`src/rtl/noc_out_port_arb.sv`:
```
// Per-output-port arbiter: wormhole burst locking, weighted round-robin
// favouring module ports, a one-entry output register and a lock watchdog.
module noc_out_port_arb #(
  parameter int IN_PORTS           = 5,
  parameter int MODULES_PER_ROUTER = 1,
  parameter int HDR_W              = 36,
  parameter int PAY_W              = 64,
  parameter int BURST_BIT          = 0,
  parameter int MOD_WEIGHT         = 2,
  parameter int LOCK_TIMEOUT       = 256
) (
  input  logic                        clk_i,
  input  logic                        reset_q_i,
  input  logic [IN_PORTS-1:0]         req_i,
  input  logic [IN_PORTS-1:0]         flit_avail_q_i,
  input  logic [HDR_W*IN_PORTS-1:0]   header_i,
  input  logic [PAY_W*IN_PORTS-1:0]   payload_i,
  output logic [IN_PORTS-1:0]         rdreq_o,
  output logic [HDR_W-1:0]            header_o,
  output logic [PAY_W-1:0]            payload_o,
  output logic                        wrreq_o,
  input  logic                        stall_i,
  output logic                        lock_o,
  output logic [$clog2(IN_PORTS)-1:0] grant_idx_o,
  output logic                        timeout_err_o
);

  localparam int IDX_W = $clog2(IN_PORTS);
  localparam int CNT_W = $clog2(MOD_WEIGHT + 1);
  localparam int WD_W  = (LOCK_TIMEOUT > 0) ? $clog2(LOCK_TIMEOUT + 1) : 1;
  localparam logic [WD_W-1:0]  WD_LAST  = (LOCK_TIMEOUT > 0) ? WD_W'(LOCK_TIMEOUT - 1) : '0;
  localparam logic [CNT_W-1:0] CNT_LAST = CNT_W'(MOD_WEIGHT - 1);

  typedef enum logic {IDLE, LOCK} state_t;

  state_t            state_q, state_d;
  logic [IDX_W-1:0]  ptr_q, ptr_d;
  logic [IDX_W-1:0]  lock_idx_q, lock_idx_d;
  logic [CNT_W-1:0]  wcnt_q, wcnt_d;
  logic [WD_W-1:0]   wd_q, wd_d;
  logic              err_q, err_d;

  logic              out_valid_q;
  logic [HDR_W-1:0]  hdr_q;
  logic [PAY_W-1:0]  pay_q;
  logic [IDX_W-1:0]  grant_q;

  logic [HDR_W-1:0]  hdr_arr [IN_PORTS];
  logic [PAY_W-1:0]  pay_arr [IN_PORTS];
  logic [IN_PORTS-1:0] elig;
  logic [IN_PORTS-1:0] rdreq;
  logic [IDX_W-1:0]  cand;
  logic [IDX_W-1:0]  rr_idx;
  logic              rr_found;
  logic [IDX_W-1:0]  sel;
  logic              can_go;
  logic              wr;
  logic              load;
  logic              xfer;
  logic              pkt_end;
  logic [HDR_W-1:0]  sel_hdr;
  logic [PAY_W-1:0]  sel_pay;
  logic              sel_burst;

  function automatic logic [IDX_W-1:0] wrap_inc(input logic [IDX_W-1:0] idx);
    if (idx == IDX_W'(IN_PORTS - 1)) return '0;
    return idx + IDX_W'(1);
  endfunction

  always_comb begin
    for (int i = 0; i < IN_PORTS; i++) begin
      hdr_arr[i] = header_i[i*HDR_W +: HDR_W];
      pay_arr[i] = payload_i[i*PAY_W +: PAY_W];
    end
  end

  assign elig = req_i & ~flit_avail_q_i;

  // Descending scan so the closest eligible input at or after the pointer wins.
  always_comb begin
    rr_found = 1'b0;
    rr_idx   = '0;
    cand     = '0;
    for (int k = IN_PORTS - 1; k >= 0; k--) begin
      cand = IDX_W'((int'(ptr_q) + k) % IN_PORTS);
      if (elig[cand]) begin
        rr_found = 1'b1;
        rr_idx   = cand;
      end
    end
  end

  assign wr        = out_valid_q & ~stall_i;
  assign load      = ~out_valid_q | wr;
  assign sel       = (state_q == LOCK) ? lock_idx_q : rr_idx;
  assign can_go    = (state_q == LOCK) ? ~flit_avail_q_i[lock_idx_q] : rr_found;
  assign xfer      = load & can_go;
  assign sel_hdr   = hdr_arr[sel];
  assign sel_pay   = pay_arr[sel];
  assign sel_burst = sel_hdr[BURST_BIT];
  assign rdreq     = xfer ? (IN_PORTS'(1) << sel) : '0;

  // Outputs are forced low combinationally while reset is asserted.
  assign rdreq_o       = rdreq & {IN_PORTS{reset_q_i}};
  assign wrreq_o       = wr;
  assign header_o      = hdr_q;
  assign payload_o     = pay_q;
  assign lock_o        = (state_q == LOCK);
  assign grant_idx_o   = grant_q;
  assign timeout_err_o = err_q;

  always_comb begin
    state_d    = state_q;
    lock_idx_d = lock_idx_q;
    ptr_d      = ptr_q;
    wcnt_d     = wcnt_q;
    wd_d       = wd_q;
    err_d      = err_q;
    pkt_end    = 1'b0;
    if (xfer) begin
      wd_d = '0;
      if (sel_burst) begin
        state_d    = LOCK;
        lock_idx_d = sel;
      end else begin
        state_d = IDLE;
        pkt_end = 1'b1;
      end
    end else if ((state_q == LOCK) && (LOCK_TIMEOUT > 0)) begin
      if (wd_q == WD_LAST) begin
        err_d   = 1'b1;
        state_d = IDLE;
        ptr_d   = wrap_inc(lock_idx_q);
        wcnt_d  = '0;
        wd_d    = '0;
      end else begin
        wd_d = wd_q + WD_W'(1);
      end
    end
    // Module ports keep the pointer until they have used up their weight.
    if (pkt_end) begin
      if (int'(sel) < MODULES_PER_ROUTER) begin
        if (wcnt_q == CNT_LAST) begin
          ptr_d  = wrap_inc(sel);
          wcnt_d = '0;
        end else begin
          ptr_d  = sel;
          wcnt_d = wcnt_q + CNT_W'(1);
        end
      end else begin
        ptr_d  = wrap_inc(sel);
        wcnt_d = '0;
      end
    end
  end

  always_ff @(posedge clk_i or negedge reset_q_i) begin
    if (!reset_q_i) begin
      state_q    <= IDLE;
      lock_idx_q <= '0;
      ptr_q      <= '0;
      wcnt_q     <= '0;
      wd_q       <= '0;
      err_q      <= 1'b0;
    end else begin
      state_q    <= state_d;
      lock_idx_q <= lock_idx_d;
      ptr_q      <= ptr_d;
      wcnt_q     <= wcnt_d;
      wd_q       <= wd_d;
      err_q      <= err_d;
    end
  end

  always_ff @(posedge clk_i or negedge reset_q_i) begin
    if (!reset_q_i) begin
      out_valid_q <= 1'b0;
      hdr_q       <= '0;
      pay_q       <= '0;
      grant_q     <= '0;
    end else if (xfer) begin
      out_valid_q <= 1'b1;
      hdr_q       <= sel_hdr;
      pay_q       <= sel_pay;
      grant_q     <= sel;
    end else if (wr) begin
      out_valid_q <= 1'b0;
    end
  end

endmodule
```
`config.mk`:
```
export PLATFORM = ihp-sg13g2
export DESIGN_NAME = noc_out_port_arb
export DESIGN_NICKNAME = d
export VERILOG_FILES = /design/src/rtl/noc_out_port_arb.sv
export SDC_FILE = /design/constraint.sdc
export NUM_CORES = 1
export LEC_CHECK = 0
export ABC_AREA = 1
export BUFFER_PORTS_ARGS = -buffer_cell sg13g2_buf_2
export CORE_MARGIN = 30
export CORE_UTILIZATION = 49
export CTS_BUF_LIST = sg13g2_buf_16
export DETAILED_ROUTE_END_ITERATION = 8
export PLACE_DENSITY = 0.9
export SYNTH_ARGS = -nofsm -noshare
export SYNTH_HDL_FRONTEND = slang
export SYNTH_SLANG_ARGS = --single-unit
```
`constraint.sdc`:
```
create_clock -name clk_i -period 5.4 [get_ports clk_i]
set_clock_uncertainty 0.05 [all_clocks]
set_input_delay 0.27 -clock clk_i [delete_from_list [all_inputs] [get_ports clk_i]]
set_output_delay 0.27 -clock clk_i [all_outputs]
set_load 0.005 [all_outputs]
```
==> impl_metrics.py, run 1 <==
metrics = {
    "drt": {
        "dr_wl_metal3_mm": 35.34,
        "vias_per_cell": 6.881,
        "first_iter_violations": 1314,
        "postRouteAntennaNets": 0,
        "drt_wl_total_mm": 75.09,
        "dr_wl_metal4_mm": 7.128,
        "drt_first_pass_iters": 5,
        "drc_errors": 0,
        "drt-metal2-wl_mm": 31.51,
        "vias": 12430,
        "wl_per_cell_microns": 41.56,
    },
    "clock_network": {
        "cts_root_buffer": "buf_16",
        "ctsHoldBuffers": 0,
        "htree_levels": 5,
        "clk_pin_slew_ns": 0.02,
        "cts_resized": 0,
        "cts-buffers-inserted": 49,
        "cts_tree": "done",
        "clk_latency_ns": 0.29,
        "cts_buffer_depth": 3,
        "cts_setup_buffers": 0,
        "cts_num_sinks": 123,
    },
    "placement": {
        "routabilityCongestion": 0.7182,
        "dp_hpwl_mm": 63.33,
        "port-buffer-count": 623,
    },
    "worst_setup_path": {
        "worstPathRequired_ns": 5.50,
        "path_common_cell": "nand2_2",
        "rr_startpoint": "ptr_q[2]",
        "worst_setup_path_end_kind": "flip-flop",
        "rr_worst_depth": 27,
        "cp.arrival_ns": 3.36,
        "critPathSlowestCell": "dfrbpq_1",
        "startpoint_type": "flip-flop",
        "slowest_delay_ns": 0.29,
        "critPathLaunch": "ptr_q[2]",
        "path_max_fanout": 8,
        "critPathKind": "flip-flop to flip-flop",
    },
    "final_layout": {
        "antenna_cells": 0,
        "area_growth_pct": 54.01,
        "drive_above_1_share": 0.3962,
        "final_nets": 2317,
        "final_cell_mix": "buf_2, a22oi_1, inv_1, buf_1, dfrbpq_1",
        "final_common_cell": "buf_2",
        "fill_cells": 1267,
    },
    "timing": {
        "fmax_mhz": 307.5,
        "setup_viol": 0,
        "period_minus_slack_ns": 3.252,
        "worst_pin_slew_ns": 0.2739,
        "maxSlewHeadroom": 0.8908,
        "drv_fanout": 1,
        "fin_setup_tns_ns": 0,
        "drv_slew": 0,
        "fin_crit_sh": 0.6023,
        "rsz0062_at_grt": "no",
        "finalHoldViolations": 0,
    },
    "global_routing": {
        "grt_pass1_vias": 11820,
        "gr-usage-all-layers": 0.1733,
        "grt_pass1_wl_mm": 101.6,
        "grt_max_degree": 17,
        "antenna_found_initial": 0,
        "grt-ovfl-total": 0,
    },
    "outcome": {
        "violations": "max-fanout violations",
        "status": "finished, violations left",
    },
    "floorplan": {
        "die_h_microns": 235.1,
        "die_area_sq_um": 55290,
        "core_area_sq_um": 30380,
        "num_tap_cells": 0,
        "io_pins": 624,
        "start_util": 0.4947,
        "fp.dieW_microns": 235.1,
        "rows": 46,
    },
    "synth": {
        "synth_area_sq_um": 15030,
        "synthCells": 1074,
        "ys_seq_area_frac": 0.4012,
        "yosys_warnings": 1,
        "ys_ff_latch": 123,
        "synthesis.nets": 1587,
        "synth.distinct_cells": 29,
        "avgSynthCellArea_sq_um": 13.99,
    },
    "min_path": {
        "hold_path_class": "primary input to async pin",
    },
    "job": {
        "maxCapViolations": 0,
    },
}
==> cell type report <==
| cell class | instances | area [sq um] | area share |
|---|---|---|---|
| clock buffer | 49 | 2223 | 0.09603 |
| clock inverter | 5 | 27.22 | 0.001176 |
| inverter | 151 | 852.8 | 0.03684 |
| multi-input combinational | 708 | 7292 | 0.3150 |
| sequential | 123 | 6026 | 0.2603 |
| timing repair buffer | 771 | 6726 | 0.2906 |
==> cell usage after synthesis (all sizes together) <==
library cell / count / area share
nand3: 25 / 0.015
and3: 1 / 0.00085
nand2b: 2 / 0.0012
o21ai: 30 / 0.018
nor2: 35 / 0.019
a21o: 101 / 0.085
a21oi: 122 / 0.074
inv: 151 / 0.057
nor4: 1 / 0.00072
buf: 92 / 0.057
dfrbpq: 123 / 0.40
a22oi: 299 / 0.22
xnor2: 1 / 0.00097
nor2b: 7 / 0.0047
nor3: 7 / 0.0042
nand2: 73 / 0.041
and2: 1 / 0.00060
nand3b: 1 / 0.00085
nand4: 2 / 0.0014
==> registers in the layout, summed over array words and instances, names as in the netlist <==
signal,count
payload_o,64
header_o,36
wd_q,9
grant_idx_o,3
lock_idx_q,3
ptr_q,3
wcnt_q,2
lock_o,1
out_valid_q,1
timeout_err_o,1
==> path summary, 6_finish.rpt <==
kind                            endpoint  slack, ns
min in group clk_i           out_valid_q       0.15
max in group asynchronous   header_o[34]       3.72
min                        payload_o[47]       0.15
max                        payload_o[37]       2.15
max reg2reg                payload_o[37]       2.15
min reg2reg                    wcnt_q[1]       0.22
==> metrics by stage <==
step / worst slack (ns) / util / instance area [sq um] / std cells / hold WS [ns]
5_1_grt: 1.842 / 0.7619 / 23150 / 1807 / 0.1072
6_report: 2.148 / 0.7619 / 23150 / 1807 / 0.1461
2_1_floorplan: 3.347 / - / 15030 / 1074 / 0.1990
3_3_place_gp: 2.492 / 0.6878 / 20900 / 1753 / 0.2129
3_5_place_dp: 2.359 / 0.6878 / 20900 / 1753 / 0.2149
4_1_cts: 2.215 / 0.7619 / 23150 / 1807 / 0.1252
==> layer usage <==
metal | GRT usage | up-vias | part of all wire
Metal5 | 0.005479 | - | 0.015
Metal1 | - | 5483 | -
Metal3 | 0.2886 | 1024 | 0.47
Metal2 | 0.3927 | 5865 | 0.42
Metal4 | 0.01774 | 62 | 0.095
==> critical path, delay by kind of cell, from the launching register on <==
| family | cells | cell delay [ns] |
|---|---|---|
| buffers and inverters | 8 | 1.17 |
| AOI/OAI and AO/OA | 4 | 0.44 |
| and+or+nand+nor | 15 | 1.16 |
| DFF | 1 | 0.29 |
==> kinds of logic (layout without fill, tap and decap cells) <==
family          after synthesis  after routing  synth area share
compound gates              552            552            0.3940
xor+xnor                      1              1         0.0009666
buf+inv                     243            976            0.1139
flops                       123            123            0.4012
simple gates                155            155           0.08989
Power of run 1 is not shown: default switching activity piles up to over one toggle a cycle in this logic, so the estimate is an artifact.
==> inputs of run 2 (changes only) <==
Settings changed: ABC_AREA 1 to 0, CORE_UTILIZATION 49 to 46, PLACE_DENSITY 0.9 to 0.83.
Clock period 5.4 ns to 3.4 ns, I/O delays scaled along.
==> run 2 against run 1 <==
Fmax increased by 5.9%. First-iteration DRC count decreased by 18%. Wire length decreased by 0.27%. Flip-flop and latch count unchanged. The run still ends with max-fanout violations unresolved. Critical path type unchanged. Clock-buffer cell count unchanged. Synthesized cell count decreased by 18%.
==> impl_metrics.py, run 2 <==
metrics = {
    "synth": {
        "synth_area_sq_um": 16060,
        "synth_compound_area_frac": 0.1815,
        "synth_comb_area_leader": "multiplexers",
        "ys_ff_latch": 123,
        "synthCells": 881,
        "yosysTopAreaCell": "dfrbpq_1",
        "synthTopCellsByArea": "dfrbpq_1, mux4_1, a21oi_1",
        "yosys.area_share.simple": 0.1283,
        "synthMostInstantiatedCell": "a21oi_1",
        "synth_xor_area_frac": 0.003615,
        "synthesis.nets": 1394,
        "yosys_warnings": 1,
        "synth_ff_type": "dfrbpq_1",
        "avgSynthCellArea_sq_um": 18.23,
        "synth_common_cells": "a21oi_1, dfrbpq_1, nor2_1",
        "ys_seq_area_frac": 0.3752,
        "synth_mux_area_frac": 0.2520,
        "synth.distinct_cells": 34,
        "synth_top_area_share": 0.3752,
    },
    "global_routing": {
        "grt_pass1_wl_mm": 101.0,
        "grt_max_degree": 17,
        "gr-usage-all-layers": 0.1558,
        "grt_pass1_vias": 11110,
        "antenna_found_initial": 0,
        "grt-ovfl-total": 0,
    },
    "timing": {
        "fin_setup_tns_ns": 0,
        "drv_slew": 0,
        "worst_pin_slew_ns": 0.3776,
        "setup_viol": 0,
        "rsz0062_at_grt": "no",
        "drv_fanout": 1,
        "maxSlewHeadroom": 0.8494,
        "fmax_mhz": 325.5,
        "period_minus_slack_ns": 3.073,
        "finalHoldViolations": 0,
        "setup_slack_ns": 0.3275,
        "fin_crit_sh": 0.9037,
    },
    "drt": {
        "wl_per_cell_microns": 46.51,
        "vias": 11090,
        "vias_per_cell": 6.886,
        "dr_wl_metal4_mm": 6.257,
        "drt-metal2-wl_mm": 34.85,
        "dr_wl_metal3_mm": 33.13,
        "first_iter_violations": 1076,
        "postRouteAntennaNets": 0,
        "drt_first_pass_iters": 5,
        "drc_errors": 0,
        "topRoutingLayerUsed": "Metal5",
        "drt_wl_total_mm": 74.89,
    },
    "clock_network": {
        "htree_levels": 5,
        "ctsHoldBuffers": 0,
        "cts_resized": 0,
        "cts_tree": "done",
        "clk_latency_ns": 0.29,
        "cts-buffers-inserted": 49,
        "cts_buffer_depth": 3,
        "cts_root_buffer": "buf_16",
        "cts_setup_buffers": 0,
        "cts_num_sinks": 123,
        "clk_pin_slew_ns": 0.02,
    },
    "worst_setup_path": {
        "worst_setup_path_end_kind": "flip-flop",
        "slowest_delay_ns": 0.35,
        "startpoint_type": "flip-flop",
        "path_common_cell": "buf_1",
        "worstPathRequired_ns": 3.50,
        "critPathTopFamily": "buffers and inverters",
        "rr_startpoint": "ptr_q[2]",
        "worst-path-buf-inv": 5,
        "cp_cell_sequence": "buf_1, buf_1, buf_1, o21ai_1, a221oi_1, o21ai_1, and2_1, a221oi_1, buf_4, buf_1, mux4_1, a22oi_1, a21oi_1",
        "reg2reg_slack_ns": 0.33,
        "timing.rr.end": "payload_o[9]",
        "path_max_fanout": 8,
        "critPathKind": "flip-flop to flip-flop",
        "rr_worst_depth": 13,
        "path_depth": 13,
        "critPathSlowestCell": "mux4_1",
        "critPathLaunch": "ptr_q[2]",
        "cp.arrival_ns": 3.17,
    },
    "placement": {
        "post_dp_cell_area_sq_um": 21970,
        "dp_slack_ns": 0.4288,
        "port-buffer-count": 623,
        "dp_hpwl_mm": 65.44,
        "routabilityCongestion": 0.7375,
    },
    "final_layout": {
        "final_nets": 2120,
        "largest_reg_flops": 64,
        "final_common_cell": "buf_2",
        "final_cell_mix": "buf_2, buf_1, a21oi_1, dfrbpq_1, nor2_1",
        "drive_above_1_share": 0.4298,
        "fin_area_sq_um": 24220,
        "fill_cells": 1512,
        "area_growth_pct": 50.79,
        "antenna_cells": 0,
    },
    "floorplan": {
        "fp.dieW_microns": 246.9,
        "num_tap_cells": 0,
        "die_h_microns": 246.9,
        "rows": 49,
        "start_util": 0.4657,
        "io_pins": 624,
        "die_area_sq_um": 60950,
        "core_area_sq_um": 34500,
    },
    "job": {
        "maxCapViolations": 0,
    },
    "outcome": {
        "violations": "max-fanout violations",
        "status": "finished, violations left",
    },
    "min_path": {
        "hold_path_class": "primary input to flip-flop",
        "hold_end": "header_o[28]",
        "worstHoldStart": "header_i[172]",
        "min_path_cells": 3,
    },
}
run 2: cell count changes after synthesis, moves of 24 or more:
cell,change
a21o_1,-92
a22oi_1,-192
inv_1,-136
mux4_1,+101
nand2_1,-29
nand2_2,-24
nor2_1,+87
run 2: cell type report:
type / count / area (sq um) / area share
sequential: 123 / 6026 / 0.2487
multi-input combinational: 647 / 9090 / 0.3753
timing repair buffer: 776 / 6800 / 0.2807
clock buffer: 49 / 2223 / 0.09175
clock inverter: 5 / 27.22 / 0.001124
inverter: 10 / 58.06 / 0.002397
run 2: worst max path at each step:
stage | endpoint | slack, ns
floorplan | header_o[23] | 1.38
global placement | payload_o[41] | 0.54
detailed placement | payload_o[6] | 0.43
CTS | rdreq_o[1] | 0.30
global route | rdreq_o[3] | 0.10
finish | payload_o[9] | 0.33
run 2: tightest hold or removal path: cells and delay by family:
family,cells,cell delay [ns]
AO/OA/AOI/OAI,2,0.15
buffers and inverters,1,0.06
run 2: layer usage:
metal	track usage	vias to the layer above
Metal3	0.2476	682
Metal4	0.01846	26
Metal5	0.003828	-
Metal2	0.3672	5335
Metal1	-	5043
run 2: metrics by stage:
stage	hold WS, ns	util	instances
2_1_floorplan	0.1964	-	881
3_3_place_gp	0.2096	0.6369	1556
3_5_place_dp	0.2107	0.6369	1556
4_1_cts	0.03410	0.7021	1610
5_1_grt	0.01709	0.7022	1610
6_report	0.06045	0.7022	1610
run 2: cells by family (layout without fill, tap and decap cells):
group | Yosys count | after routing
AO/OA/AOI/OAI | 292 | 292
AND/OR/NAND/NOR | 239 | 239
flip-flops | 123 | 123
multiplexers | 112 | 112
buffers and inverters | 111 | 840
XOR/XNOR | 4 | 4
Power of run 2 is left out for the same reason.
==> inputs of run 3 (changes only) <==
Settings changed: CORE_UTILIZATION 46 to 42, PLACE_DENSITY 0.83 to 0.8.
Clock period 3.4 ns to 2.75 ns, I/O delays scaled along.
==> run 3 against run 2 <==
The flow still finishes with violations (max-fanout violations). Highest routed layer unchanged. Die area is 7.2% higher. Via count up 7.9%. Global-route usage shrank 1.2 points. Flip-flop and latch count stayed put.
==> impl_metrics.py, run 3 (synthesized netlist as in run 2, its figures left out) <==
metrics = {
    "outcome": {
        "status": "finished, violations left",
        "violations": "max-fanout violations",
    },
    "floorplan": {
        "io_pins": 624,
        "die_h_microns": 255.6,
        "core_area_sq_um": 37570,
        "num_tap_cells": 0,
        "fp.dieW_microns": 255.6,
        "start_util": 0.4276,
        "die_area_sq_um": 65320,
        "rows": 51,
    },
    "worst_setup_path": {
        "worstPathRequired_ns": 2.86,
        "startpoint_type": "flip-flop",
        "path_max_fanout": 8,
        "worst_setup_path_end_kind": "flip-flop",
        "cp_cell_sequence": "buf_4, buf_2, nor2b_1, nor4_1, a21o_2, nand3b_1, nor3_1, a21o_2, buf_2, buf_1, buf_1, mux4_1, a22oi_1, a21oi_1",
        "critPathLaunch": "ptr_q[2]",
        "slowest_delay_ns": 0.27,
        "critPathKind": "flip-flop to flip-flop",
        "rr_startpoint": "ptr_q[2]",
        "critPathSlowestCell": "buf_1",
        "cp.arrival_ns": 2.79,
    },
    "final_layout": {
        "area_growth_pct": 59.22,
        "drive_above_1_share": 0.4310,
        "fin_area_sq_um": 25580,
        "final_nets": 2213,
        "antenna_cells": 0,
        "fin_cells": 1703,
        "final_common_cell": "buf_2",
        "final_cell_mix": "buf_2, buf_1, a21oi_1, dfrbpq_1, nor2_1",
        "largest_reg_flops": 64,
    },
    "timing": {
        "period_minus_slack_ns": 2.686,
        "fin_setup_tns_ns": 0,
        "drv_slew": 0,
        "setup_slack_ns": 0.06431,
        "fmax_mhz": 372.3,
        "fin_crit_sh": 0.9766,
        "drv_fanout": 1,
        "maxSlewHeadroom": 0.8615,
        "finalHoldViolations": 0,
        "setup_viol": 0,
        "worst_pin_slew_ns": 0.3472,
    },
    "clock_network": {
        "clk_latency_ns": 0.29,
        "cts_tree": "done",
        "cts-buffers-inserted": 49,
        "cts_num_sinks": 123,
        "htree_levels": 5,
        "cts_root_buffer": "buf_16",
        "clk_pin_slew_ns": 0.02,
        "cts_buffer_depth": 3,
    },
    "drt": {
        "drt_wl_total_mm": 79.62,
        "drc_errors": 0,
        "wl_per_cell_microns": 46.76,
        "vias_per_cell": 7.024,
        "vias": 11960,
        "first_iter_violations": 1240,
        "postRouteAntennaNets": 0,
        "drt_first_pass_iters": 5,
    },
    "placement": {
        "dp_hpwl_mm": 63.95,
        "dp_cells": 1575,
        "routabilityCongestion": 0.7114,
        "port-buffer-count": 623,
        "post_dp_cell_area_sq_um": 22210,
        "dp_slack_ns": 0.07874,
    },
    "min_path": {
        "worstHoldStart": "payload_i[265]",
        "hold_path_class": "primary input to flip-flop",
    },
    "global_routing": {
        "antenna_found_initial": 0,
        "grt_pass1_vias": 11140,
        "use_metal2": 0.3466,
        "grt-ovfl-total": 0,
        "grt_use_metal4": 0.01142,
        "grt_pass1_wl_mm": 99.53,
        "grt_most_used_layer": "Metal2",
        "grt_max_degree": 17,
        "use_metal3": 0.2274,
        "gr-usage-all-layers": 0.1437,
    },
    "job": {
        "maxCapViolations": 0,
    },
}
==> run 3: metrics by stage <==
stage / hold WS, ns / util
5_1_grt: 0.02182 / 0.6808
6_report: 0.03553 / 0.6808
4_1_cts: 0.005197 / 0.6540
3_5_place_dp: 0.2218 / 0.5911
2_1_floorplan: 0.1845 / -
3_3_place_gp: 0.2054 / 0.5911
==> run 3: worst paths after layout <==
kind                       slack [ns]             to  cells past startpoint
max                              0.06  payload_o[55]                     14
min                              0.04   payload_o[9]                      3
max reg2reg                      0.06  payload_o[55]                     14
min reg2reg                      0.22      wcnt_q[1]                      2
max in group asynchronous        1.27  payload_o[11]                      6
min in group asynchronous        0.43   header_o[15]                      2
==> run 3: layout make-up <==
cell class,count,area [sq um]
clock inverter,5,27.22
multi-input combinational,647,9152
fill,1614,11990
clock buffer,49,2223
inverter,10,58.06
sequential,123,6027
timing repair buffer,869,8090
==> run 3: layer usage <==
metal / up-vias / routed length (microns)
Metal1: 5240 / -
Metal2: 5840 / 38540
Metal3: 853 / 34060
Metal4: 29 / 6490
Metal5: - / 528
==> run 3: worst max-delay path, delay by kind of cell, from the launching register on <==
| kind | cells | cell delay [ns] |
|---|---|---|
| compound gates | 4 | 0.60 |
| flops | 1 | 0.22 |
| simple gates | 4 | 0.53 |
| buf+inv | 5 | 0.93 |
| mux | 1 | 0.22 |
==> run 3: what timing repair did <==
| item | 4_1_cts | 5_1_grt |
|---|---|---|
| hold buffers | 5 | 47 |
| setup buffers | 3 | 19 |
| gates resized for setup | 4 | 22 |
| pin swaps | 3 | 6 |
| hold endpoints to repair | 5 | 47 |
| setup endpoints to repair | 3 | 65 |
Power of run 3 is left out for the same reason.
